===== src/rtl/rob_resp_serializer.sv =====
// rob_resp_serializer
// Takes one in-order cache-line response per valid/ready handshake from the
// reorder buffer and replays it on the host read-data channel as BEATS beats,
// low beat first, with rlast_o on the final beat. A new line can be accepted
// on the last-beat handshake, so back-to-back lines stream with no bubble.
module rob_resp_serializer #(
   parameter int LINE_W = 512,
   parameter int BEAT_W = 128,
   parameter int ID_W   = 16
) (
   input  logic              clk,
   input  logic              rst,
   input  logic              valid_i,
   output logic              ready_o,
   input  logic [ID_W-1:0]   rid_i,
   input  logic [LINE_W-1:0] rdata_i,
   output logic              rvalid_o,
   input  logic              rready_i,
   output logic [ID_W-1:0]   rid_o,
   output logic [BEAT_W-1:0] rdata_o,
   output logic              rlast_o,
   output logic              busy_o
);

   localparam int BEATS = LINE_W / BEAT_W;
   localparam int CNT_W = (BEATS > 1) ? $clog2(BEATS) : 1;
   localparam logic [CNT_W-1:0] LAST_CNT = CNT_W'(BEATS - 1);

   typedef enum logic {
      IDLE,
      SEND
   } state_t;

   state_t            state;
   logic [CNT_W-1:0]  beat_cnt;
   // Beats of the current line not yet loaded into rdata_o, next beat in the
   // low BEAT_W bits; shifting avoids a wide variable-index mux.
   logic [LINE_W-1:0] line_q;

   logic beat_hs;
   logic accept;

   assign beat_hs = rvalid_o & rready_i;

   // NOTE: ready_o is a continuous assign, not a register. It must see the
   // last-beat handshake in the same cycle so the next line is taken without
   // a bubble; this rready_i -> ready_o path is the only combinational one.
   assign ready_o = !rst & ((state == IDLE) | (rvalid_o & rlast_o & rready_i));
   assign accept  = valid_i & ready_o;
   assign busy_o  = (state == SEND);

   // Line capture, beat sequencing and registered host-channel outputs.
   always_ff @(posedge clk) begin
      // NOTE: sequential state uses non-blocking assignments only, so every
      // register here samples pre-edge values regardless of statement order.
      if (rst) begin
         // The line register is reset too, so a discarded line never leaks
         // into a later beat.
         state    <= IDLE;
         beat_cnt <= '0;
         line_q   <= '0;
         rid_o    <= '0;
         rdata_o  <= '0;
         rvalid_o <= 1'b0;
         rlast_o  <= 1'b0;
      end else if (accept) begin
         // Also covers acceptance on the last-beat handshake of the previous line.
         state    <= SEND;
         beat_cnt <= '0;
         line_q   <= rdata_i >> BEAT_W;
         rid_o    <= rid_i;
         rdata_o  <= rdata_i[BEAT_W-1:0];
         rvalid_o <= 1'b1;
         rlast_o  <= (LAST_CNT == '0);
      end else if (beat_hs) begin
         if (rlast_o) begin
            state    <= IDLE;
            rvalid_o <= 1'b0;
            rlast_o  <= 1'b0;
         end else begin
            beat_cnt <= beat_cnt + CNT_W'(1);
            rdata_o  <= line_q[BEAT_W-1:0];
            line_q   <= line_q >> BEAT_W;
            rlast_o  <= ((beat_cnt + CNT_W'(1)) == LAST_CNT);
         end
      end
   end

endmodule


===== config.mk =====
export PLATFORM = asap7
export DESIGN_NAME = rob_resp_serializer
export DESIGN_NICKNAME = d
export VERILOG_FILES = /design/src/rtl/rob_resp_serializer.sv
export SDC_FILE = /design/constraint.sdc
export NUM_CORES = 1
export LEC_CHECK = 0
export BUFFER_PORTS_ARGS = -buffer_cell BUFx2_ASAP7_75t_R
export CORE_MARGIN = 2
export CORE_UTILIZATION = 55
export CORNER = BC
export DETAILED_ROUTE_END_ITERATION = 8
export PLACE_DENSITY = 0.82
export SLEW_MARGIN = 20
export SYNTH_ARGS = -nofsm -noshare
export SYNTH_HDL_FRONTEND = slang
export SYNTH_SLANG_ARGS = --single-unit

===== constraint.sdc =====
# times in ps, capacitances in fF
create_clock -name clk -period 215 [get_ports clk]
set_input_delay 32.25 -clock clk [delete_from_list [all_inputs] [get_ports clk]]
set_output_delay 32.25 -clock clk [all_outputs]
set_load 0.5 [all_outputs]

==> metrics.txt <==
Worst setup EP type register; violations in the final reports setup timing; achievable frequency about 4.1 GHz; data required time at the worst endpoint 283 ps; estimated wirelength of the detail-placed design between 8000 and 9000 um; site row count 96; Worst Hold Class input port to register; final wirelength 17300 um; FF+latch count, synth 532; total track usage 0.159; Final Critical Period 243 ps; total die area 914 um2; routed via count divided by cell count approximately 8.7; most repeated library cell on the critical path BUFx12f; maximum number of pins on one net before global-route repair 80; cell type contributing the most total cell area after synthesis DFFHQNx1; ratio of total power to cell area around 17000 nW/um2; clk sinks 532; fraction of registers with async set/reset 0; Post-Synthesis Cell Area 379 um2; total setup violations reported at the end of the flow between 200 and 300; die outline height 30.2 um; Boundary Pins 680; diodes inserted 0; warnings from Yosys 1; post-synthesis to final-layout area growth 46.5%; number of clock buffers inserted by TritonCTS 28; library cell contributing the largest single delay on the critical path DFFHQNx3; core area 677 um2; Cell Chain, Critical Path BUFx6f > BUFx12f > BUFx4f > BUFx12f > AND4x1 > AO21x1 > AO32x1 > BUFx2; TritonRoute pass-1 iters 5; Int Power 6.87 mW; worst rel slew slack 0.462; width of the die 30.2 um; IO buf count 679; min-delay src rdata_i[368]; Vias 45.8k; first-pass GRT wire length 19200 um; leading post-synthesis cells by cell area DFFHQNx1, AO32x1, OA211x2; ys flop type DFFHQNx1; M3 wirelength from detailed routing 8250 um; Wirelength per Cell 3.27 um; highest layer used for signal routing M7; part of the power in combinational logic 0.251; TritonCTS clock tree built; routed length on M4 approximately 3400 um; number of hold violations in the final report 0; sequential share of power 0.433; clock slew seen by the registers of the worst setup and hold paths 29 ps; buffers plus inverters on the worst setup path 5; switch share 0.273; total gr overflow 0; sum of routed wire segments on M2 4110 um; RSZ-0062 raised after global routing true; sequential fraction of the synthesis area 0.410; worst-case vdd ir drop around 13000 uV; origin of the worst setup path rlast_o; delay of the slowest cell on the worst path 51 ps; count of unresolved DRC violations after routing 0; Critical R2R Launch rlast_o; result of the run finished with violations; Startpoint Class register; number of DRC markers after the initial detailed-route iteration 1951; number of nets in the layout 5542; worst-case setup margin in the final layout -28.3 ps; fin crit share 1.13; fin. max-slew vios 0; fraction of final layout cells with drive strength greater than 1 0.600; Max-cap violations 0; Post-Route Setup TNS -1327 ps; last weighted congestion value of the routability-driven placer 0.589; post-synthesis area per instance 0.124 um2; Crit Path Max Fanout 53; Root Buffer Master BUFx8; net count after synthesis 3588; Synth top area share 0.410; signal arrival time at the worst endpoint 311 ps; slew at the pin closest to its max-slew limit about 170 ps; cell with the most instances after synthesis DFFHQNx1; crit path kind register to register; clock latency at the later pin of the worst-skew pair 80 ps; Clock power frac 0.316; Top delay family on crit path buffers and inverters; htree depth 1; maximum count of clock buffers along a single path 3; static leakage power 372 nW; Post-Route Skew between 8 and 9 ps; post-synthesis cell type count 21; net switching component of the power 2.58 mW; Initial Utilization 0.559; commonest cells in the netlist DFFHQNx1, INVx1, AO32x1; post-synthesis cell count 3056; Tot Pwr between 9 and 10 mW; via count of the first global-routing pass approximately 34k; antenna-violating nets left 0
[cells by family (layout without fill, tap and decap cells)]
| kind of cell | Yosys count | count (layout) | synth area share |
|---|---|---|---|
| AOI/OAI and AO/OA | 1238 | 1238 | 0.353 |
| buffers and inverters | 922 | 2896 | 0.146 |
| DFF | 532 | 532 | 0.410 |
| and+or+nand+nor | 363 | 364 | 0.0913 |
| xor gates and xnor gates | 1 | 1 | 0.000424 |
[sequential cells by signal, summed over array words and instances, names as in the netlist]
register,cells
line_q,384
rdata_o,128
rid_o,16
beat_cnt,2
busy_o,1
rlast_o,1
[layout make-up]
cell class                 count  area [um2]
clock buffer                  46        11.9
clock inverter                 5       0.642
fill                        1779         123
inverter                     533        23.4
multi-input combinational   1603         169
sequential                   532         155
tap                          241        7.03
timing repair buffer        2312         188
[power by group through the flow]
stage	combinational, mW	clock [mW]	sequential, mW
after global placement	1.48	0	4.20
after global routing	2.40	3.03	4.09
final	2.37	2.99	4.09
after detailed placement	1.49	0	4.20
after floorplan	1.09	0	4.20
after CTS	1.80	2.92	4.08
[layout by cell type (no fill, tap or decap), types with 27 or more instances in the layout]
| master | netlist | routed |
|---|---|---|
| AND3x1 | 147 | 146 |
| AND4x1 | 193 | 193 |
| AO21x1 | 210 | 209 |
| AO32x1 | 384 | 384 |
| BUFx12f | 3 | 51 |
| BUFx16f | 0 | 27 |
| BUFx2 | 330 | 2082 |
| BUFx3 | 15 | 62 |
| BUFx6f | 29 | 93 |
| DFFHQNx1 | 532 | 531 |
| INVx1 | 530 | 529 |
| OA211x2 | 319 | 319 |
| OA21x2 | 324 | 324 |
[routing by layer]
metal,vias up,track usage
M7,-,0
M6,12,0
M3,7310,0.310
M4,1406,0.0719
M2,22000,0.338
M1,15000,-
M5,34,0.0593
[repair_timing]
item,CTS,global route
hold buffers,761,643
gates resized for setup,10,187
setup endpoints to repair,3,294
cloned,2,39
setup buffers,7,41
endpoints found under the hold margin,530,406
pin swaps,1,43
[worst paths after layout]
| check | to | slack [ps] | cells past startpoint |
|---|---|---|---|
| worst max-delay path | line_q[151] | -28 | 8 |
| worst max register to register | line_q[151] | -28 | 8 |
| worst min-delay path | line_q[240] | 0.3 | 5 |
| worst min register to register | beat_cnt[1] | 49 | 2 |
[per-stage QoR]
stage	cells	worst slack [ps]	utilization	hold WS, ps	area, um2
after global placement	3731	6.40	0.622	47.3	422
after detailed placement	3731	6.84	0.622	49.1	422
after CTS	4550	-13.9	0.724	-24.4	491
after global routing	5272	-23.6	0.819	-0.467	555
final	5272	-28.3	0.819	0.265	555
after floorplan	3056	28.8	-	37.4	379
[tightest hold or removal path: cells and delay by family]
kind / cells / cell delay, ps
AO/OA/AOI/OAI: 1 / 16
buffers and inverters: 4 / 47
Note: power is estimated with default switching activity, not from simulation.
